Note: the PDK is modified. The flow below ran on IHP SG13G2 with a modified .lib file, in which the cells' delays, pin capacitances and power were randomly rescaled. The results are therefore not those of the original IHP SG13G2. The other PDK files (.lef, .gds, wire RC) are unchanged.

$ cat config.mk
export PLATFORM = ihp-sg13g2
export DESIGN_NAME = jtag_scan_sequencer
export DESIGN_NICKNAME = d
export VERILOG_FILES = /design/src/rtl/jtag_scan_sequencer.sv
export SDC_FILE = /design/constraint.sdc
export NUM_CORES = 1
export LEC_CHECK = 0
export ABC_AREA = 1
export ABC_CLOCK_PERIOD_IN_PS = 1660
export BUFFER_PORTS_ARGS = -buffer_cell sg13g2_buf_4
export CAP_MARGIN = 5
export CORE_MARGIN = 20
export CORE_UTILIZATION = 52
export DETAILED_ROUTE_END_ITERATION = 8
export GPL_TIMING_DRIVEN = 0
export LIB_FILES = /design/modified/sg13g2_stdcell_typ_1p20V_25C.lib
export PLACE_DENSITY = 0.74
export SETUP_SLACK_MARGIN = 0.02
export SYNTH_ARGS = -nofsm -noshare
export SYNTH_HDL_FRONTEND = slang
export SYNTH_SLANG_ARGS = --single-unit
$ cat constraint.sdc
create_clock -name tck_i -period 1.66 [get_ports tck_i]
set_input_delay 0.249 -clock tck_i [delete_from_list [all_inputs] [get_ports tck_i]]
set_output_delay 0.249 -clock tck_i [all_outputs]
set_load 0.05 [all_outputs]
$ cat src/rtl/jtag_scan_sequencer.sv
// Host-side JTAG scan sequencer: expands RESET / SHIFT_IR / SHIFT_DR / RUN_IDLE commands into
// registered TMS/TDI streams for a TAP controller and gathers TDO into a response word.
module jtag_scan_sequencer #(
   parameter int unsigned DATA_W = 32,
   parameter int unsigned LEN_W  = 6
) (
   input  logic              tck_i,
   input  logic              trst_ni,
   input  logic              cmd_valid_i,
   output logic              cmd_ready_o,
   input  logic [1:0]        cmd_type_i,
   input  logic [LEN_W-1:0]  cmd_len_i,
   input  logic [DATA_W-1:0] cmd_data_i,
   output logic              rsp_valid_o,
   output logic [DATA_W-1:0] rsp_data_o,
   output logic              tms_o,
   output logic              tdi_o,
   input  logic              tdo_i,
   output logic              busy_o
);

   // Counter must reach 5 for the reset walk and DATA_W-1 for shifts.
   localparam int unsigned CntW = (LEN_W > 3) ? LEN_W : 3;
   localparam int unsigned IdxW = (DATA_W > 1) ? $clog2(DATA_W) : 1;

   typedef enum logic [1:0] {
      CmdReset   = 2'b00,
      CmdShiftIr = 2'b01,
      CmdShiftDr = 2'b10,
      CmdRunIdle = 2'b11
   } cmdT;

   typedef enum logic [2:0] {
      StInit,
      StReady,
      StPre,
      StShift,
      StPost,
      StIdleWait
   } stateT;

   stateT             stateQ, stateD;
   cmdT               typeQ, typeD;
   logic [CntW-1:0]   cntQ, cntD;
   logic [CntW-1:0]   lenQ, lenD;
   logic [CntW-1:0]   effLen;
   logic [DATA_W-1:0] dataQ, dataD;
   logic [DATA_W-1:0] capQ, capD;
   logic [DATA_W-1:0] rspDataQ, rspDataD;
   logic              rspValidQ, rspValidD;
   logic              tmsQ, tmsD;
   logic              tdiQ, tdiD;
   logic              finish;

   // TMS bit idx of the walk that precedes the shift (or the whole walk for RESET).
   function automatic logic preBit(input cmdT t, input logic [CntW-1:0] idx);
      case (t)
         CmdShiftDr: return idx == CntW'(0);
         CmdShiftIr: return idx < CntW'(2);
         default:    return idx < CntW'(5);
      endcase
   endfunction

   function automatic logic [CntW-1:0] preLast(input cmdT t);
      case (t)
         CmdShiftDr: return CntW'(2);
         CmdShiftIr: return CntW'(3);
         default:    return CntW'(5);
      endcase
   endfunction

   always_comb begin
      effLen = CntW'(cmd_len_i);
      if (cmd_len_i == '0) begin
         effLen = CntW'(1);
      end else if (cmd_type_i != CmdRunIdle && 32'(cmd_len_i) > DATA_W) begin
         effLen = CntW'(DATA_W);
      end
   end

   always_comb begin
      stateD    = stateQ;
      typeD     = typeQ;
      cntD      = cntQ;
      lenD      = lenQ;
      dataD     = dataQ;
      capD      = capQ;
      rspDataD  = rspDataQ;
      rspValidD = 1'b0;
      tmsD      = tmsQ;
      tdiD      = tdiQ;
      finish    = 1'b0;

      unique case (stateQ)
         StInit: begin
            if (cntQ == CntW'(5)) begin
               stateD = StReady;
               cntD   = '0;
               tmsD   = 1'b0;
            end else begin
               cntD = cntQ + CntW'(1);
               tmsD = preBit(CmdReset, cntQ + CntW'(1));
            end
         end
         StReady: begin
            tmsD = 1'b0;
            tdiD = 1'b0;
            if (cmd_valid_i) begin
               typeD = cmdT'(cmd_type_i);
               lenD  = effLen;
               dataD = cmd_data_i;
               capD  = '0;
               cntD  = '0;
               if (cmdT'(cmd_type_i) == CmdRunIdle) begin
                  stateD = StIdleWait;
                  tmsD   = 1'b0;
               end else begin
                  stateD = StPre;
                  tmsD   = preBit(cmdT'(cmd_type_i), '0);
               end
            end
         end
         StPre: begin
            if (cntQ == preLast(typeQ)) begin
               if (typeQ == CmdReset) begin
                  finish   = 1'b1;
                  rspDataD = '0;
               end else begin
                  stateD = StShift;
                  cntD   = '0;
                  tmsD   = (lenQ == CntW'(1));
                  tdiD   = dataQ[0];
                  dataD  = dataQ >> 1;
               end
            end else begin
               cntD = cntQ + CntW'(1);
               tmsD = preBit(typeQ, cntQ + CntW'(1));
            end
         end
         StShift: begin
            capD[cntQ[IdxW-1:0]] = tdo_i;
            if (cntQ == lenQ - CntW'(1)) begin
               stateD = StPost;
               cntD   = '0;
               tmsD   = 1'b1;
               tdiD   = 1'b0;
            end else begin
               cntD  = cntQ + CntW'(1);
               tmsD  = (cntQ + CntW'(2) == lenQ);
               tdiD  = dataQ[0];
               dataD = dataQ >> 1;
            end
         end
         StPost: begin
            if (cntQ == '0) begin
               cntD = CntW'(1);
               tmsD = 1'b0;
            end else begin
               finish   = 1'b1;
               rspDataD = capQ;
            end
         end
         StIdleWait: begin
            if (cntQ == lenQ - CntW'(1)) begin
               finish   = 1'b1;
               rspDataD = '0;
            end else begin
               cntD = cntQ + CntW'(1);
            end
         end
         default: begin
            stateD = StInit;
            cntD   = '0;
            tmsD   = 1'b1;
            tdiD   = 1'b0;
         end
      endcase

      if (finish) begin
         stateD    = StReady;
         cntD      = '0;
         tmsD      = 1'b0;
         tdiD      = 1'b0;
         rspValidD = 1'b1;
      end
   end

   always_ff @(posedge tck_i or negedge trst_ni) begin
      if (!trst_ni) begin
         stateQ    <= StInit;
         typeQ     <= CmdReset;
         cntQ      <= '0;
         lenQ      <= CntW'(1);
         dataQ     <= '0;
         capQ      <= '0;
         rspDataQ  <= '0;
         rspValidQ <= 1'b0;
         tmsQ      <= 1'b1;
         tdiQ      <= 1'b0;
      end else begin
         stateQ    <= stateD;
         typeQ     <= typeD;
         cntQ      <= cntD;
         lenQ      <= lenD;
         dataQ     <= dataD;
         capQ      <= capD;
         rspDataQ  <= rspDataD;
         rspValidQ <= rspValidD;
         tmsQ      <= tmsD;
         tdiQ      <= tdiD;
      end
   end

   assign cmd_ready_o = (stateQ == StReady);
   assign busy_o      = ~cmd_ready_o;
   assign rsp_valid_o = rspValidQ;
   assign rsp_data_o  = rspDataQ;
   assign tms_o       = tmsQ;
   assign tdi_o       = tdiQ;

endmodule

$ cat ihp-sg13g2_excerpts/config.mk
# Excerpt of ihp-sg13g2/config.mk
# The design's config.mk overrides what is set with ?=.
export DONT_USE_CELLS += \
sg13g2_lgcp_1 \
sg13g2_sighold \
sg13g2_slgcp_1 \
sg13g2_dfrbp_2
export MIN_ROUTING_LAYER    ?= Metal2
export MAX_ROUTING_LAYER    ?= Metal5
$ cat ihp-sg13g2_excerpts/tech.lef
# Excerpt of ihp-sg13g2/lef/sg13g2_tech.lef
LAYER Metal1
  TYPE ROUTING ;
  DIRECTION HORIZONTAL ;
  PITCH 0.42 ;
  WIDTH 0.16 ;
END Metal1
LAYER Metal2
  TYPE ROUTING ;
  DIRECTION VERTICAL ;
  PITCH 0.48 ;
  WIDTH 0.20 ;
END Metal2
LAYER Metal3
  TYPE ROUTING ;
  DIRECTION HORIZONTAL ;
  PITCH 0.42 ;
  WIDTH 0.20 ;
END Metal3
LAYER Metal4
  TYPE ROUTING ;
  DIRECTION VERTICAL ;
  PITCH 0.48 ;
  WIDTH 0.20 ;
END Metal4
LAYER Metal5
  TYPE ROUTING ;
  DIRECTION HORIZONTAL ;
  PITCH 0.42 ;
  WIDTH 0.20 ;
END Metal5
# Excerpt of ihp-sg13g2/lef/sg13g2_stdcell.lef
SITE CoreSite
  CLASS CORE ;
  SIZE 0.48 BY 3.78 ;
END CoreSite
$ cat ihp-sg13g2_excerpts/setRC.tcl
# Excerpt of ihp-sg13g2/setRC.tcl
# kohm/um and pF/um, for estimates until the routed wires are extracted.
set_layer_rc -layer Metal2 -resistance 2.53519E-03 -capacitance 1.69121E-04
set_layer_rc -layer Metal3 -resistance 1.54329E-03 -capacitance 1.82832E-04
set_layer_rc -layer Metal4 -resistance 6.31424E-04 -capacitance 1.66454E-04
set_layer_rc -layer Metal5 -resistance 6.84051E-04 -capacitance 8.57431E-05
set_wire_rc -signal -resistance 2.07259E-03 -capacitance 1.73072E-04
set_wire_rc -clock -resistance 2.48603E-03 -capacitance 1.44812E-04
$ cat ihp-sg13g2_excerpts/modified/cells.lib
/* modified .lib (not the original values) */
/* Excerpt of the modified library that the flow read. It holds, for a selection of cell families,
   the type with the most total area after synthesis of the first run. Some cells of the worst setup
   path after synthesis of the first run are included. Delay tables are given for some arcs of that
   path, cut to the rows and columns near its slews and loads. Of an arc's conditions, only those
   that set its delay on the path are kept. The other tables are samples, cut to their first index
   points. Other cells, attributes and tables are omitted. */
/* /design/modified/sg13g2_stdcell_typ_1p20V_25C.lib (modified) */
library (sg13g2_stdcell_typ_1p20V_25C) {
  delay_model : table_lookup;
  capacitive_load_unit (1,pf);
  leakage_power_unit : "1pW";
  time_unit : "1ns";
  voltage_unit : "1V";
  nom_voltage : 1.2;
  power_lut_template (POWER_7x7ds1) {
    variable_1 : input_transition_time;
    variable_2 : total_output_net_capacitance;
  }
  lu_table_template (TIMING_DELAY_7x7ds1) {
    variable_1 : input_net_transition;
    variable_2 : total_output_net_capacitance;
  }
  power_lut_template (passive_POWER_7x1ds1) {
    variable_1 : input_transition_time;
  }
  cell (sg13g2_a21oi_1) {
    area : 9.072;
    cell_leakage_power : 216.362;
    pin (Y) {
      direction : "output";
      function : "!((A1*A2)+B1)";
      timing () {
        related_pin : "A1";
        timing_sense : negative_unate;
        timing_type : combinational;
        cell_rise (TIMING_DELAY_7x7ds1) {
          index_1 ("0.0186, 0.0966");
          index_2 ("0.001, 0.0234, 0.039");
          values ( \
            "0.0379973, 0.144749, 0.217676", \
            "0.0588447, 0.171041, 0.244311" \
          );
        }
      }
    }
    pin (A1) {
      direction : "input";
      capacitance : 0.002381;
    }
    pin (A2) {
      direction : "input";
      capacitance : 0.0024091;
    }
    pin (B1) {
      direction : "input";
      capacitance : 0.00227385;
    }
  }
  cell (sg13g2_buf_16) {
    area : 45.36;
    pin (X) {
      direction : "output";
      function : "A";
      timing () {
        related_pin : "A";
        timing_sense : positive_unate;
        timing_type : combinational;
        cell_rise (TIMING_DELAY_7x7ds1) {
          index_1 ("0.0186, 0.0966, 0.174");
          index_2 ("0.001, 0.3744");
          values ( \
            "0.0598875, 0.139038", \
            "0.100163, 0.18059", \
            "0.126288, 0.208873" \
          );
        }
      }
    }
    pin (A) {
      direction : "input";
      capacitance : 0.0155154;
    }
  }
  cell (sg13g2_buf_8) {
    area : 23.5872;
    cell_leakage_power : 817.374;
    pin (X) {
      direction : "output";
      function : "A";
    }
    pin (A) {
      direction : "input";
      capacitance : 0.00779486;
    }
  }
  cell (sg13g2_dfrbpq_1) {
    area : 48.9888;
    cell_leakage_power : 1123.14;
    pin (Q) {
      direction : "output";
      function : "IQ";
      timing () {
        related_pin : "CLK";
        timing_sense : non_unate;
        timing_type : rising_edge;
        cell_fall (TIMING_DELAY_7x7ds1) {
          index_1 ("0.0186, 0.0966, 0.174");
          index_2 ("0.001, 0.0234");
          values ( \
            "0.172799, 0.234212", \
            "0.214921, 0.276475", \
            "0.243238, 0.30476" \
          );
        }
      }
    }
    pin (CLK) {
      direction : "input";
      capacitance : 0.00243732;
      internal_power () {
        rise_power (passive_POWER_7x1ds1) {
          index_1 ("0.0186, 0.0966");
          values ( \
            "0.00905838, 0.00874161" \
          );
        }
      }
    }
    pin (D) {
      direction : "input";
      capacitance : 0.00124927;
    }
    pin (RESET_B) {
      direction : "input";
      capacitance : 0.00447626;
    }
    ff (IQ,IQN) {
      clear : "RESET_B'";
      clocked_on : "CLK";
      next_state : "D";
    }
  }
  cell (sg13g2_inv_1) {
    area : 5.4432;
    cell_leakage_power : 77.4939;
    pin (Y) {
      direction : "output";
      function : "!(A)";
    }
    pin (A) {
      direction : "input";
      capacitance : 0.00283878;
    }
  }
  cell (sg13g2_inv_2) {
    area : 7.2576;
    pin (Y) {
      direction : "output";
      function : "!(A)";
      timing () {
        related_pin : "A";
        timing_sense : negative_unate;
        timing_type : combinational;
        cell_fall (TIMING_DELAY_7x7ds1) {
          index_1 ("0.3294, 0.6408");
          index_2 ("0.0468, 0.078, 0.1296");
          values ( \
            "0.169576, 0.217571, 0.282631", \
            "0.232495, 0.297683, 0.383849" \
          );
        }
      }
    }
    pin (A) {
      direction : "input";
      capacitance : 0.00561813;
    }
  }
  cell (sg13g2_mux2_1) {
    area : 18.144;
    cell_leakage_power : 322.704;
    pin (X) {
      direction : "output";
      function : "(!S*A0)+(S*A1)";
      timing () {
        related_pin : "A0";
        timing_sense : positive_unate;
        timing_type : combinational;
        cell_rise (TIMING_DELAY_7x7ds1) {
          index_1 ("0.0186, 0.0966");
          index_2 ("0.001, 0.0234");
          values ( \
            "0.0451022, 0.0854183", \
            "0.0653764, 0.105882" \
          );
        }
      }
    }
    pin (A0) {
      direction : "input";
      capacitance : 0.00272494;
    }
    pin (A1) {
      direction : "input";
      capacitance : 0.00282692;
    }
    pin (S) {
      direction : "input";
      capacitance : 0.0049493;
    }
  }
  cell (sg13g2_nand2_1) {
    area : 7.2576;
    cell_leakage_power : 160.866;
    pin (Y) {
      direction : "output";
      function : "!(A*B)";
      internal_power () {
        related_pin : "B";
        rise_power (POWER_7x7ds1) {
          index_1 ("0.0186, 0.0966");
          index_2 ("0.001, 0.0234");
          values ( \
            "0.00136189, 0.00146489", \
            "0.00125538, 0.00136985" \
          );
        }
      }
    }
    pin (A) {
      direction : "input";
      capacitance : 0.00187585;
    }
    pin (B) {
      direction : "input";
      capacitance : 0.00193578;
    }
  }
  cell (sg13g2_nand2_2) {
    area : 10.8864;
    pin (Y) {
      direction : "output";
      function : "!(A*B)";
      timing () {
        related_pin : "A";
        timing_sense : negative_unate;
        timing_type : combinational;
        cell_fall (TIMING_DELAY_7x7ds1) {
          index_1 ("0.0186, 0.0966");
          index_2 ("0.001, 0.0468");
          values ( \
            "0.02304, 0.106644", \
            "0.0403913, 0.141005" \
          );
        }
      }
    }
    pin (A) {
      direction : "input";
      capacitance : 0.00363455;
    }
    pin (B) {
      direction : "input";
      capacitance : 0.00371353;
    }
  }
  cell (sg13g2_nor2_1) {
    area : 7.2576;
    cell_leakage_power : 108.63;
    pin (Y) {
      direction : "output";
      function : "!(A+B)";
    }
    pin (A) {
      direction : "input";
      capacitance : 0.0022197;
    }
    pin (B) {
      direction : "input";
      capacitance : 0.00213091;
    }
  }
  cell (sg13g2_nor3_2) {
    area : 16.3296;
    pin (Y) {
      direction : "output";
      function : "!(A+B+C)";
      timing () {
        related_pin : "B";
        timing_sense : negative_unate;
        timing_type : combinational;
        cell_rise (TIMING_DELAY_7x7ds1) {
          index_1 ("0.0186, 0.0966");
          index_2 ("0.001, 0.0468, 0.078");
          values ( \
            "0.0666384, 0.277477, 0.418844", \
            "0.0919209, 0.307443, 0.449368" \
          );
        }
      }
    }
    pin (A) {
      direction : "input";
      capacitance : 0.00420457;
    }
    pin (B) {
      direction : "input";
      capacitance : 0.00419881;
    }
    pin (C) {
      direction : "input";
      capacitance : 0.00406745;
    }
  }
  cell (sg13g2_o21ai_1) {
    area : 9.072;
    cell_leakage_power : 252.014;
    pin (Y) {
      direction : "output";
      function : "!((A1+A2)*B1)";
      timing () {
        related_pin : "B1";
        timing_sense : negative_unate;
        timing_type : combinational;
        when : "(!A1 * A2)";
        cell_rise (TIMING_DELAY_7x7ds1) {
          index_1 ("0.0186, 0.0966");
          index_2 ("0.001, 0.0234, 0.039");
          values ( \
            "0.0241144, 0.095554, 0.143659", \
            "0.0459926, 0.135476, 0.184627" \
          );
        }
      }
      internal_power () {
        related_pin : "B1";
        rise_power (POWER_7x7ds1) {
          index_1 ("0.0186, 0.0966");
          index_2 ("0.001, 0.0234, 0.039");
          values ( \
            "0.0012083, 0.00157471, 0.00156927", \
            "0.00109887, 0.00140631, 0.00143412" \
          );
        }
      }
    }
    pin (A1) {
      direction : "input";
      capacitance : 0.00279839;
    }
    pin (A2) {
      direction : "input";
      capacitance : 0.0027727;
    }
    pin (B1) {
      direction : "input";
      capacitance : 0.00266399;
    }
  }
  cell (sg13g2_or2_1) {
    area : 9.072;
    cell_leakage_power : 187.279;
    pin (X) {
      direction : "output";
      function : "(A+B)";
      timing () {
        related_pin : "A";
        timing_sense : positive_unate;
        timing_type : combinational;
        cell_rise (TIMING_DELAY_7x7ds1) {
          index_1 ("0.0186, 0.0966, 0.174");
          index_2 ("0.001, 0.0234, 0.039");
          values ( \
            "0.0349474, 0.0758514, 0.10278", \
            "0.0579888, 0.0992174, 0.126179", \
            "0.0728481, 0.114616, 0.141552" \
          );
        }
      }
    }
    pin (A) {
      direction : "input";
      capacitance : 0.00239469;
    }
    pin (B) {
      direction : "input";
      capacitance : 0.00222821;
    }
  }
  cell (sg13g2_xnor2_1) {
    area : 14.5152;
    cell_leakage_power : 444.069;
    pin (Y) {
      direction : "output";
      function : "!(A^B)";
      timing () {
        related_pin : "A";
        timing_sense : non_unate;
        timing_type : combinational;
        cell_rise (TIMING_DELAY_7x7ds1) {
          index_1 ("0.0186, 0.0966");
          index_2 ("0.001, 0.0234");
          values ( \
            "0.0603797, 0.206921", \
            "0.090951, 0.242627" \
          );
        }
      }
    }
    pin (A) {
      direction : "input";
      capacitance : 0.00444121;
    }
    pin (B) {
      direction : "input";
      capacitance : 0.00401976;
    }
  }
}
# results with the modified .lib
After elaboration in Yosys (flattened, before gate mapping)
Cells that the tools add are included.

Bitwise gates (word level): 1. $add $sub $neg: 3. Multiply operators: 0. Muxes and demuxes: 57. Shift operators: 0. Div/mod/pow operators: 0. Magnitude comparators: 5. Eq/ne operators: 32. Reductions and logical operators: 20.

Operators by type and width (count): 32-bit 2-to-1 mux (9); 32-bit case mux with 3 select lines (2); 6-bit 2-to-1 mux (11); 32-bit case mux with 2 select lines (1); 6-bit case mux with 6 select lines (1); 32-bit bitwise mux (1); 3-bit 2-to-1 mux (7); 6-bit equality test (3); 6-bit zero test (3); 1-bit 2-to-1 mux (18); 2-bit inequality test (second input constant) (9); 3-bit inequality test (second input constant) (6); 3-bit case mux with 5 select lines (1); 5-bit AND reduction (2); 6-bit by 1-bit adder with 6-bit output (second input constant) (1); 6-bit by 2-bit adder with 6-bit output (second input constant) (1); 3-bit by 2-bit equality test with 1-bit output (second input constant) (2); 3-bit equality test (second input constant) (2); 6-bit by 1-bit equality test with 1-bit output (second input constant) (1); 6-bit by 3-bit equality test with 1-bit output (second input constant) (1); 6-bit greater-than comparator (second input constant) (1); 5-bit by 6-bit < comparator with 1-bit output (second input constant) (1); 6-bit by 2-bit < comparator with 1-bit output (second input constant) (1); 6-bit by 3-bit < comparator with 1-bit output (second input constant) (1); 25 further kinds (32).

Memories: 0. ROM bits: 0. Input bits: 44. Word-level logic and storage cells: 128. RAM bits: 0. Bits in latches: 0. Output and inout port bits: 37. Bits in registers: 116.

Longest topological paths before layout
Gate-level depths: netlist of the first run.

Depth after elaboration: 8. Gate-level depth with buffers: 17. Depth with buffers taken out: 15.

Worst setup path after synthesis of the first run
OpenSTA, ideal clock, no wires.

Kind: reg-to-reg. Start point: register stateQ[2]. End point: register dataQ[10]. Arrival: 1309 ps. Path buffers: 3. Setup time: 139 ps. Data required time: 1521 ps. Cell stages (with the launch flop): 11. Setup slack: 212 ps. Clock period less this slack: 1448 ps. Path through: dfrbpq_1 buf_8 nor3_2 inv_2 nor2_2 nor2_2 nand3_1 buf_8 buf_16 nand2_2 o21ai_1.

Longest elaborated chain between the ends: 3. Elaborated cells between the ends (all ways): 10. Those cells by class: 7 x eq/ne; 1 x mux; 2 x reduce/logical.

RTL lines: start: declaration (RTL line 42) `stateT stateQ, stateD;`; start signal: assignment (RTL line 190) `stateQ <= StInit;`; start signal: assignment (RTL line 201) `stateQ <= stateD;`; 3-bit by 1-bit equality test with 1-bit output (*); named net cmd_ready_o (RTL line 10) `output logic cmd_ready_o,`; 2-bit inequality test (no source line) / 3-bit nonzero test (equally long branches); 5-bit AND reduction (no source line); end signal: assignment (RTL line 205) `dataQ <= dataD;`; end: declaration (RTL line 47) `logic [DATA_W-1:0] dataQ, dataD;`.

The timed path passes the listed nets; every way through them passes the cells marked *. A chain may end at the register's enable or synchronous reset.

Worst setup path in the final report of the first run
Start point: register stateQ[2]. End point: register dataQ[19].

Longest elaborated chain between the ends: 3. Elaborated cells between the ends (all ways): 10. Those cells by class: 7 x eq/ne; 1 x mux; 2 x reduce/logical.

RTL lines: 3-bit by 2-bit equality test with 1-bit output / 3-bit by 1-bit equality test with 1-bit output (equally long branches) (RTL line 94) `unique case (stateQ)`; 2-bit inequality test (no source line) / 3-bit nonzero test (equally long branches); 5-bit AND reduction (no source line).

Parallel ways exist; a longest one is shown, timed or not.

Use of the excerpt's cells after synthesis of the first run
Cells by type: dfrbpq_1 (count 116, area 5682.7 µm²); o21ai_1 (count 139, area 1261.0 µm²); nand2_1 (count 133, area 965.3 µm²); nand2_2 (count 33, area 359.3 µm²); inv_1 (count 64, area 348.4 µm²); buf_8 (count 13, area 306.6 µm²); nor2_1 (count 19, area 137.9 µm²); buf_16 (count 3, area 136.1 µm²); a21oi_1 (count 8, area 72.6 µm²); nor3_2 (count 4, area 65.3 µm²); inv_2 (count 8, area 58.1 µm²); mux2_1 (count 1, area 18.1 µm²); or2_1 (count 2, area 18.1 µm²); xnor2_1 (count 1, area 14.5 µm²); other types (12) (count 195, area 1805.3 µm²); total (count 739, area 11249.3 µm²).

Cell delays on the worst setup path before layout of the first run
OpenSTA, ideal clock, no wires.

Kind: reg-to-reg. Clock arrival at the launching flip-flop: 0.0000 ns.

Arcs: dfrbpq_1 (pins CLK to Q, transitions rise to fall, input slew 0.0000 ns, load capacitance 0.0077 pF, cell delay 0.1810 ns, arrival at the output 0.1810 ns); buf_8 (pins A to X, transitions fall to fall, input slew 0.0376 ns, load capacitance 0.0239 pF, cell delay 0.0858 ns, arrival at the output 0.2668 ns); nor3_2 (pins B to Y, transitions fall to rise, input slew 0.0269 ns, load capacitance 0.0600 pF, cell delay 0.3404 ns, arrival at the output 0.6073 ns); inv_2 (pins A to Y, transitions rise to fall, input slew 0.4135 ns, load capacitance 0.0592 pF, cell delay 0.2075 ns, arrival at the output 0.8148 ns); nor2_2 (pins B to Y, transitions fall to rise, input slew 0.1510 ns, load capacitance 0.0166 pF, cell delay 0.1284 ns, arrival at the output 0.9432 ns); nor2_2 (pins A to Y, transitions rise to fall, input slew 0.1091 ns, load capacitance 0.0094 pF, cell delay 0.0702 ns, arrival at the output 1.0133 ns); nand3_1 (pins B to Y, transitions fall to rise, input slew 0.0443 ns, load capacitance 0.0079 pF, cell delay 0.0497 ns, arrival at the output 1.0630 ns); buf_8 (pins A to X, transitions rise to rise, input slew 0.0450 ns, load capacitance 0.0787 pF, cell delay 0.1062 ns, arrival at the output 1.1692 ns); buf_16 (pins A to X, transitions rise to rise, input slew 0.0565 ns, load capacitance 0.0370 pF, cell delay 0.0871 ns, arrival at the output 1.2563 ns); nand2_2 (pins A to Y, transitions rise to fall, input slew 0.0266 ns, load capacitance 0.0026 pF, cell delay 0.0278 ns, arrival at the output 1.2841 ns); o21ai_1 (pins B1 to Y, transitions fall to rise, input slew 0.0186 ns, load capacitance 0.0012 pF, cell delay 0.0249 ns, arrival at the output 1.3090 ns).

Arrival: 1.3090 ns. Data required time: 1.5205 ns. Setup slack: 0.2115 ns.

# results with the modified .lib
==> results.toml, run 1 <==
[power_and_ir_drop]
net-switching-power_uw = 3921
ir_drop_mv = 12.15
power.static_leakage_uw = 1.059
power-per-cell-area_nw_per_um2 = 900.9
p_seq_share_pct = 36.3
switching_share_pct = 29.80
total_power_of_the_final_layout_uw = 13160
combPwrFrac_pct = 33.5
internal-power_uw = 9238
clockPowerShare_pct = 30.3

[synthesis]
synth.lib_cells_used.distinct = 26
synth_seq_cells = 116
syn-mean-instance-area_um2 = 15.22
netlist_instances = 739
yosysSeqAreaShare_pct = 50.52
yosys_warnings = 1
synth_cell_area_um2 = 11250
synth_nets = 783

[route]
route.final.wire_length_um = 23390
postRouteAntennaNets = 0
route.detailed.wl_per_inst_um = 24.94
vias = 5644
drtIter0Drc = 301
avgViaCountPerCell = 6.017
drc = 0
dr.pass1.iters = 4

[sta]
period_share_pct = 93.86
fmax_mhz = 641.8
fin_worst_skew_ps = 7.117
setup_violations = 0
slew_worst_pin_ps = 298.6
timing.final.hold_violations = 0
layout_setup_ws_ps = 102.0
relSlewSlack_pct = 88.09
fanout_violations = 1
final.min_clock_period_ps = 1558
setup_repair_after_global_routing_missed_its_margin = "no"
setup_total_negative_slack_ps = 0
report.final.slew_viol_count = 0

[outcome]
status = "finished with violations"
failing_checks = "max-fanout violations"

[critical_path]
r2r-end = "dataQ[19]$_DFFE_PN0P_"
cp_max_fo = 8
ff2ff_setup_slack_ps = 100
critPathCaptureType = "flop"
data_arrival_critical_path_ps = 1780
reg2regPathDepth = 14
crit_type = "reg2reg"
critical_path.startpoint_type = "flop"
worst_r2r_startpoint = "stateQ[2]$_DFFE_PN0P_"
worst_setup_path_startpoint = "stateQ[2]$_DFFE_PN0P_"
worst-endpoint-required_ps = 1880

[clock_network]
clk_latency_ps = 380
tritoncts.num_buffers = 49
cts.sink_count = 116
cts_tree = "built"
cts-root-to-sink-buffers = 3
clk_pin_slew_worst_paths_ps = 20
cts_root_buf = "sg13g2_buf_8"
cts_htree_levels = 5

[hold_path]
hp_start = "cmd_len_i[3]"
hold-path-cell-count = 3
whs_endpoint = "lenQ[3]$_DFFE_PN0P_"
timing.hold.worst.class = "in2reg"

[cells_and_area]
fin_nets = 972
final_cells = 938
final_layout_size_suffix_gt1_share_pct = 25.69
end_of_flow_core_utilization_pct = 69.24
fill_cells = 978
antennaDiodeCount = 0
layout-area-overhead-vs-synth_pct = 29.85

[place]
place.detailed.instances = 875
portBuffers = 80
hpwl_um = 17640
place_congestion = 0.5021
detailedPlace.worstSlack_ps = -462.3

[grt]
first_global_vias = 5832
grt.metal2_usage_pct = 22.89
most_crowded_layer_gr = "Metal2"
initial_antenna_violation_count = 0
grt_util_metal4_pct = 0.05187
grt_pass1_wl_um = 37270
grt.total_usage_pct = 9.155
grt.metal3_usage_pct = 14.58
grt-ovfl-total = 0
grt_max_degree = 17

[floorplanning]
die_x_um = 187.1
floorplan.die_area_um2 = 35000
start_util_pct = 53.32
floorplan.core_area_um2 = 21100
placement_rows = 38
tap_cells = 0
top_level_ports = 81
height_of_the_chip_um = 187.1

[job]
max_cap_viol_count = 0
[per-stage QoR]
| step | hold slack (ps) | instance area, um2 |
|---|---|---|
| 2_1_floorplan | 269.3 | 11250 |
| 3_3_place_gp | 277.6 | 12410 |
| 3_5_place_dp | 283.8 | 12820 |
| 4_1_cts | 28.74 | 14490 |
| 5_1_grt | 30.13 | 14610 |
| 6_report | 40.99 | 14610 |
[kinds of logic after synthesis]
logic type	share of synthesized area, %
buffers and inverters	9.565
and+or+nand+nor	27.65
muxes	0.1613
DFF	50.52
xor gates and xnor gates	0.1290
AOI/OAI and AO/OA	11.98
[placed cells by master, fill, tap and decap left out, types with 4 or more instances in the layout]
cell / count
sg13g2_nor3_2: 4
sg13g2_buf_4: 91
sg13g2_nand2_1: 133
sg13g2_buf_8: 52
sg13g2_nor2_1: 18
sg13g2_nor3_1: 7
sg13g2_nand3b_1: 5
sg13g2_nand2_2: 33
sg13g2_nand3_1: 104
sg13g2_a21oi_1: 8
sg13g2_nand2b_1: 38
sg13g2_nor2_2: 10
sg13g2_inv_2: 9
sg13g2_buf_2: 20
sg13g2_buf_1: 59
sg13g2_dfrbpq_1: 114
sg13g2_buf_16: 19
sg13g2_inv_1: 63
sg13g2_o21ai_1: 139
[area by class of cell]
type	instances	area (um2)	share of cell area (%)
sequential	116	5686	38.93
timing repair buffer	138	1716	11.75
inverter	72	408.2	2.795
clock buffer	61	1613	11.04
multi-input combinational	509	4494	30.77
buffer	42	689.5	4.720
[Yosys cell counts]
master / number / share of area, %
sg13g2_buf_16: 3 / 1.2
sg13g2_inv_1: 64 / 3.1
sg13g2_nor2b_1: 2 / 0.16
sg13g2_nand2_1: 133 / 8.6
sg13g2_nand3_1: 104 / 8.4
sg13g2_nand2b_1: 38 / 3.1
sg13g2_nor2_1: 19 / 1.2
sg13g2_nand2_2: 33 / 3.2
sg13g2_o21ai_1: 139 / 11
sg13g2_dfrbpq_1: 116 / 51
sg13g2_nor4_1: 2 / 0.19
sg13g2_buf_4: 4 / 0.52
sg13g2_buf_1: 17 / 1.1
sg13g2_buf_8: 13 / 2.7
sg13g2_a21oi_2: 1 / 0.13
sg13g2_inv_2: 8 / 0.52
sg13g2_nor3_2: 4 / 0.58
sg13g2_nand4_1: 1 / 0.097
sg13g2_nand3b_1: 5 / 0.56
sg13g2_mux2_1: 1 / 0.16
sg13g2_or2_1: 2 / 0.16
sg13g2_nor2_2: 9 / 0.87
sg13g2_a21oi_1: 8 / 0.65
sg13g2_nor3_1: 7 / 0.56
sg13g2_xnor2_1: 1 / 0.13
sg13g2_buf_2: 5 / 0.40
[state kept, by name, summed over array words and instances, names as in the netlist, 2 cells and up]
| name | cells |
|---|---|
| typeQ | 2 |
| capQ | 32 |
| lenQ | 6 |
| stateQ | 3 |
| dataQ | 32 |
| rsp_data_o | 32 |
| cntQ | 6 |
[worst max-delay path by stage]
| stage | to | slack (ps) | cells past startpoint |
|---|---|---|---|
| 2_1_floorplan | dataQ[10]$_DFFE_PN0P_ | 210 | 10 |
| 3_3_place_gp | rsp_valid_o$_DFF_PN0_ | 370 | 1 |
| 3_5_place_dp | dataQ[9]$_DFFE_PN0P_ | -460 | 15 |
| 4_1_cts | rsp_data_o[30]$_DFFE_PN0P_ | 20 | 14 |
| 5_1_grt | rsp_data_o[23]$_DFFE_PN0P_ | 20 | 17 |
| 6_report | dataQ[19]$_DFFE_PN0P_ | 100 | 14 |
[routing by layer]
layer   part of all wire (%)  wire length (um)  up-vias
Metal5                  0.10                24        -
Metal4                   3.0               698        3
Metal3                    43             10160      135
Metal2                    53             12500     2591
Metal1                     -                 -     2915
[worst max-delay path: stages (launching register included)]
cell             delay [ps]
sg13g2_dfrbpq_1         200
sg13g2_buf_8             90
sg13g2_nor2_2            30
sg13g2_buf_2             90
sg13g2_buf_8             90
sg13g2_nand2_1           30
sg13g2_buf_4            120
sg13g2_inv_2             50
sg13g2_nand3_1           60
sg13g2_nand3_1          100
sg13g2_buf_8            110
sg13g2_buf_8            100
sg13g2_buf_8             90
sg13g2_buf_2            110
sg13g2_o21ai_1          100
[repair_timing]
action / 4_1_cts / 5_1_grt
setup buffers: 1 / 1
pin swaps: 1 / 5
setup endpoints to repair: 64 / 60
hold buffers: 0 / 0
gates resized for setup: 19 / 20
[power by group through the flow]
stage	clock network (uW)	registers (uW)	logic (uW)
floorplan	0	5280	2230
global placement	0	4750	3910
detailed placement	0	4790	4220
CTS	4000	4780	4310
global route	4150	4870	4820
finish	3980	4770	4400
Note: power is estimated with default switching activity, not from simulation.
==> inputs of run 2 (changes only) <==
CTS_BUF_LIST = sg13g2_buf_4   (was unset)
HOLD_SLACK_MARGIN = 0.15   (was unset)
# results with the modified .lib
==> run 2 against run 1 <==
The run still ends with max-fanout violations unresolved. Worst hold slack gained 190 ps. Largest cell class unchanged. Critical path depth unchanged. Setup slack lost 19 ps. Global-route usage hardly changed. Critical path type unchanged. Via count rose by 3.5%. Clock skew grew 9.2 ps. Die area unchanged. Clock-buffer cell count fell by 12. Non-clock buffer count increased by 44.
==> results.toml, run 2 (synthesized netlist as in run 1, its figures left out) <==
[route]
vias = 5839
route.final.wire_length_um = 23670
drtIter0Drc = 367
dr.pass1.iters = 4
route.detailed.wl_per_inst_um = 24.10
postRouteAntennaNets = 0
avgViaCountPerCell = 5.946
drc = 0

[grt]
grt_pass1_wl_um = 37560
initial_antenna_violation_count = 0
grt.total_usage_pct = 9.175
first_global_vias = 5958
grt_max_degree = 17
grt-ovfl-total = 0

[place]
portBuffers = 80
hpwl_um = 17640
place_area_um2 = 12820
place_congestion = 0.5021

[cells_and_area]
final_layout_size_suffix_gt1_share_pct = 23.22
regArea_um2 = 5685
end_of_flow_core_utilization_pct = 68.54
design_area_um2 = 14460
layout-area-overhead-vs-synth_pct = 28.55
total_area_of_multi_input_combinational_cells_um2 = 4494
antennaDiodeCount = 0
layout_commonest_cell = "sg13g2_buf_4"
final_cell_mix = "sg13g2_buf_4, sg13g2_o21ai_1, sg13g2_nand2_1"
fin_nets = 1016
fill_cells = 1003

[critical_path]
critical_path.startpoint_type = "flop"
path_common_cell = "sg13g2_buf_8"
critPathCaptureType = "flop"
sequence_of_cells_on_the_critical_path = "inv_1 -> nor2_2 -> buf_2 -> buf_8 -> nand2_1 -> buf_4 -> inv_2 -> nand3_1 -> nand3_1 -> buf_8 -> buf_8 -> buf_8 -> buf_2 -> o21ai_1"
data_arrival_critical_path_ps = 1820
cp_max_fo = 8
ff2ff_setup_slack_ps = 80
crit_type = "reg2reg"
critPathMaxStageDelay_ps = 230
worst-endpoint-required_ps = 1900
crit_path_top_delay_cell = "sg13g2_dfrbpq_2"

[sta]
period_share_pct = 95.00
fanout_violations = 1
setup_repair_after_global_routing_missed_its_margin = "yes"
slew_worst_pin_ps = 299.8
relSlewSlack_pct = 88.04
setup_total_negative_slack_ps = 0
final.min_clock_period_ps = 1577
setup_violations = 0
fmax_mhz = 634.1
timing.final.hold_violations = 0
report.final.slew_viol_count = 0
fin_worst_skew_ps = 16.33

[clock_network]
cts-root-to-sink-buffers = 3
cts_tree = "built"
cts.sink_count = 116
clk_latency_ps = 400
tritoncts.num_buffers = 49
clk_pin_slew_worst_paths_ps = 40
cts_root_buf = "sg13g2_buf_4"
cts_htree_levels = 5

[power_and_ir_drop]
clockPowerShare_pct = 16.4
internal-power_uw = 7410
p_seq_share_pct = 43.1
switching_share_pct = 32.97
net-switching-power_uw = 3644
ir_drop_mv = 34.90
power-per-cell-area_nw_per_um2 = 764.5
combPwrFrac_pct = 40.6
power.static_leakage_uw = 1.056

[floorplanning]
floorplan.core_area_um2 = 21100
floorplan.die_area_um2 = 35000
height_of_the_chip_um = 187.1
placement_rows = 38
top_level_ports = 81
start_util_pct = 53.32
die_x_um = 187.1
tap_cells = 0

[outcome]
status = "finished with violations"
failing_checks = "max-fanout violations"

[hold_path]
timing.hold.worst.class = "in2async"

[job]
max_cap_viol_count = 0
run 2: metal layers:
layer / vias up / track usage, % / wire [um]
Metal1: 2999 / - / -
Metal2: 2676 / 23.41 / 12710
Metal3: 164 / 14.29 / 10090
Metal4: 0 / 0 / 864
Metal5: - / 0 / 0
run 2: repair_timing:
item	in CTS	in global routing
resized for setup	20	17
setup buffers	1	3
endpoints found under the setup margin	64	58
pin swaps	1	3
hold buffers	42	0
endpoints found under the hold margin	49	0
run 2: cell type report:
type / count / area share [%]
Sequential cell: 116 / 39.31
Multi-Input combinational cell: 509 / 31.08
Timing Repair Buffer: 182 / 16.65
Clock buffer: 49 / 4.918
Buffer: 42 / 4.768
Inverter: 72 / 2.823
Clock inverter: 12 / 0.4517
run 2: path summary, 6_finish.rpt:
check / startpoint / to / cells past startpoint
max in group asynchronous: trst_ni / dataQ[27]$_DFFE_PN0P_ / 4
min in group tck_i: dataQ[8]$_DFFE_PN0P_ / dataQ[8]$_DFFE_PN0P_ / 2
worst min-delay path: trst_ni / typeQ[1]$_DFFE_PN0P_ / 2
worst max-delay path: stateQ[1]$_DFFE_PN0P_ / dataQ[19]$_DFFE_PN0P_ / 14
worst max register to register: stateQ[1]$_DFFE_PN0P_ / dataQ[19]$_DFFE_PN0P_ / 14
worst min register to register: dataQ[8]$_DFFE_PN0P_ / dataQ[8]$_DFFE_PN0P_ / 2
run 2: stage by stage:
stage | hold WS [ps] | cells | total power [uW] | setup WS, ps
after CTS | 223.0 | 979 | 10960 | 21.71
after detailed placement | 283.8 | 875 | 9016 | -462.3
after floorplan | 269.3 | 739 | 7508 | 211.5
after global placement | 277.6 | 819 | 8662 | 369.3
after global routing | 221.6 | 982 | 11700 | 1.378
final | 234.8 | 982 | 11060 | 83.08
run 2: critical path, delay by kind of cell, from the launching register on:
| family | cells | cell delay [ps] |
|---|---|---|
| AO/OA/AOI/OAI | 1 | 110 |
| buffers and inverters | 9 | 860 |
| flip-flops | 1 | 230 |
| AND/OR/NAND/NOR | 4 | 220 |
run 2: power by group through the flow:
stage | logic [uW] | registers [uW] | clock network [uW]
finish | 4480 | 4760 | 1810
global route | 4890 | 4840 | 1960
CTS | 4370 | 4770 | 1820
detailed placement | 4220 | 4790 | 0
global placement | 3910 | 4750 | 0
floorplan | 2230 | 5280 | 0
==> inputs of run 3 (changes only) <==
ABC_CLOCK_PERIOD_IN_PS = 1450   (was 1660)
PLACE_DENSITY = 0.77   (was 0.74)
clock period = 1.45 ns   (was 1.66 ns; I/O delays follow)
# results with the modified .lib
==> run 3 against run 2 <==
Critical path depth stayed put. Clock-buffer cell count did not move. Highest routed layer is now Metal5. The flow still finishes with violations (max-fanout violations). Largest power group is now combinational logic. Die area unchanged. Sequential share of layout area is 2.1 points lower. Global-route usage rose by 0.46 points. Fmax grew 8.9%. Critical endpoint is now dataQ[2]$_DFFE_PN0P_. First-iteration DRC count rose by 23%.
==> results.toml, run 3 (synthesized netlist as in run 1, its figures left out) <==
[cells_and_area]
antennaDiodeCount = 0
fill_cells = 925
regArea_um2 = 5692
layout_commonest_cell = "sg13g2_o21ai_1"
design_area_um2 = 15310
final_cell_mix = "sg13g2_o21ai_1, sg13g2_buf_4, sg13g2_nand2_1"
total_area_of_multi_input_combinational_cells_um2 = 4558
final_layout_size_suffix_gt1_share_pct = 26.52
layout-area-overhead-vs-synth_pct = 36.08
fin_nets = 1037

[route]
postRouteAntennaNets = 0
drc = 0
vias = 6199
avgViaCountPerCell = 6.180
route.detailed.wl_per_inst_um = 25.88
drtIter0Drc = 453
route.final.wire_length_um = 25960
dr.pass1.iters = 5

[critical_path]
critPathCaptureType = "flop"
worst-endpoint-required_ps = 1690
crit_path_top_delay_cell = "sg13g2_dfrbpq_1"
cp_max_fo = 8
critical_path.startpoint_type = "flop"
data_arrival_critical_path_ps = 1690
sequence_of_cells_on_the_critical_path = "buf_8 -> buf_16 -> nor3_2 -> nand3_1 -> or2_1 -> nand2_2 -> inv_2 -> nor2_2 -> nand3_1 -> buf_8 -> buf_16 -> buf_16 -> buf_16 -> o21ai_1"
path_common_cell = "sg13g2_buf_16"
cpLargestDelayFamily = "buffers and inverters"
crit_type = "reg2reg"
critical_path_buf_inv_count = 7
critPathMaxStageDelay_ps = 200

[sta]
fin_worst_skew_ps = 10.12
min_hold_slack_ps = 246.4
fmax_mhz = 690.5
setup_total_negative_slack_ps = 0
timing.final.hold_violations = 0
fanout_violations = 1
slew_worst_pin_ps = 303.4
report.final.slew_viol_count = 0
period_share_pct = 99.88
final.min_clock_period_ps = 1448
setup_violations = 0
setup_repair_after_global_routing_missed_its_margin = "yes"
relSlewSlack_pct = 87.90

[floorplanning]
top_level_ports = 81
die_x_um = 187.1
tap_cells = 0
floorplan.core_area_um2 = 21100
height_of_the_chip_um = 187.1
start_util_pct = 53.32
placement_rows = 38
floorplan.die_area_um2 = 35000

[power_and_ir_drop]
ir_drop_mv = 14.39
power-per-cell-area_nw_per_um2 = 906.1
power.static_leakage_uw = 0.9723
total_power_of_the_final_layout_uw = 13870

[place]
hpwl_um = 17610
portBuffers = 80
place_area_um2 = 12820
place_congestion = 0.5159

[clock_network]
cts-root-to-sink-buffers = 3
cts.sink_count = 116
clk_pin_slew_worst_paths_ps = 40
cts_root_buf = "sg13g2_buf_4"
cts_htree_levels = 5
cts_tree = "built"
clk_latency_ps = 400
tritoncts.num_buffers = 49

[grt]
grt_max_degree = 17
first_global_vias = 6024
grt.total_usage_pct = 9.639
grt-ovfl-total = 0
grt_pass1_wl_um = 39070
initial_antenna_violation_count = 0

[job]
max_cap_viol_count = 0

[outcome]
failing_checks = "max-fanout violations"
status = "finished with violations"

[hold_path]
timing.hold.worst.class = "in2async"
-- run 3: where the power goes --
group          switching [uW]  internal [uW]
combinational            3240           3030
clock                     887           1230
sequential                432           5040
total                    4560           9310
-- run 3: worst reg2reg max path, delay by kind of cell (launching register included) --
| kind | cells | stage delay (ps) |
|---|---|---|
| flip-flops | 1 | 200 |
| AO/OA/AOI/OAI | 1 | 110 |
| buffers and inverters | 7 | 560 |
| AND/OR/NAND/NOR | 6 | 420 |
-- run 3: worst paths after layout --
check,from,endpoint,slack [ps],depth (start not counted)
max,cntQ[4]$_DFFE_PN0P_,dataQ[2]$_DFFE_PN0P_,2,14
min reg2reg,dataQ[7]$_DFFE_PN0P_,dataQ[7]$_DFFE_PN0P_,290,2
max in group asynchronous,trst_ni,rsp_data_o[17]$_DFFE_PN0P_,480,5
min,trst_ni,rsp_data_o[6]$_DFFE_PN0P_,250,2
min in group tck_i,dataQ[7]$_DFFE_PN0P_,dataQ[7]$_DFFE_PN0P_,290,2
max reg2reg,cntQ[4]$_DFFE_PN0P_,dataQ[2]$_DFFE_PN0P_,2,14
-- run 3: through the flow --
step	util [%]	std cells	setup slack [ps]
CTS	69.70	992	20.78
global placement	58.84	819	160.4
finish	72.56	1003	1.760
global route	72.56	1003	-78.74
floorplan	-	739	77.88
detailed placement	60.77	875	-650.1
-- run 3: metal layers --
layer | part of all wire, % | vias to the layer above | wire, um | global-route usage [%]
Metal3 | 40 | 284 | 10480 | 14.12
Metal5 | 0.077 | - | 20 | 0
Metal4 | 6.1 | 2 | 1575 | 0.07780
Metal2 | 53 | 2866 | 13880 | 25.66
Metal1 | - | 3047 | - | -
-- run 3: final cells by class --
cell class / count / area share (%)
timing repair buffer: 204 / 20.10
clock buffer: 49 / 4.646
multi-input combinational: 509 / 29.77
clock inverter: 12 / 0.4267
inverter: 72 / 2.856
buffer: 41 / 5.014
sequential: 116 / 37.18
-- run 3: repair_timing --
item | 4_1_cts | 5_1_grt
pin swaps | 9 | 14
gates resized for setup | 54 | 58
endpoints found under the hold margin | 52 | 0
setup buffers | 16 | 12
setup endpoints to repair | 82 | 104
cloned | 0 | 0
hold buffers | 42 | 0
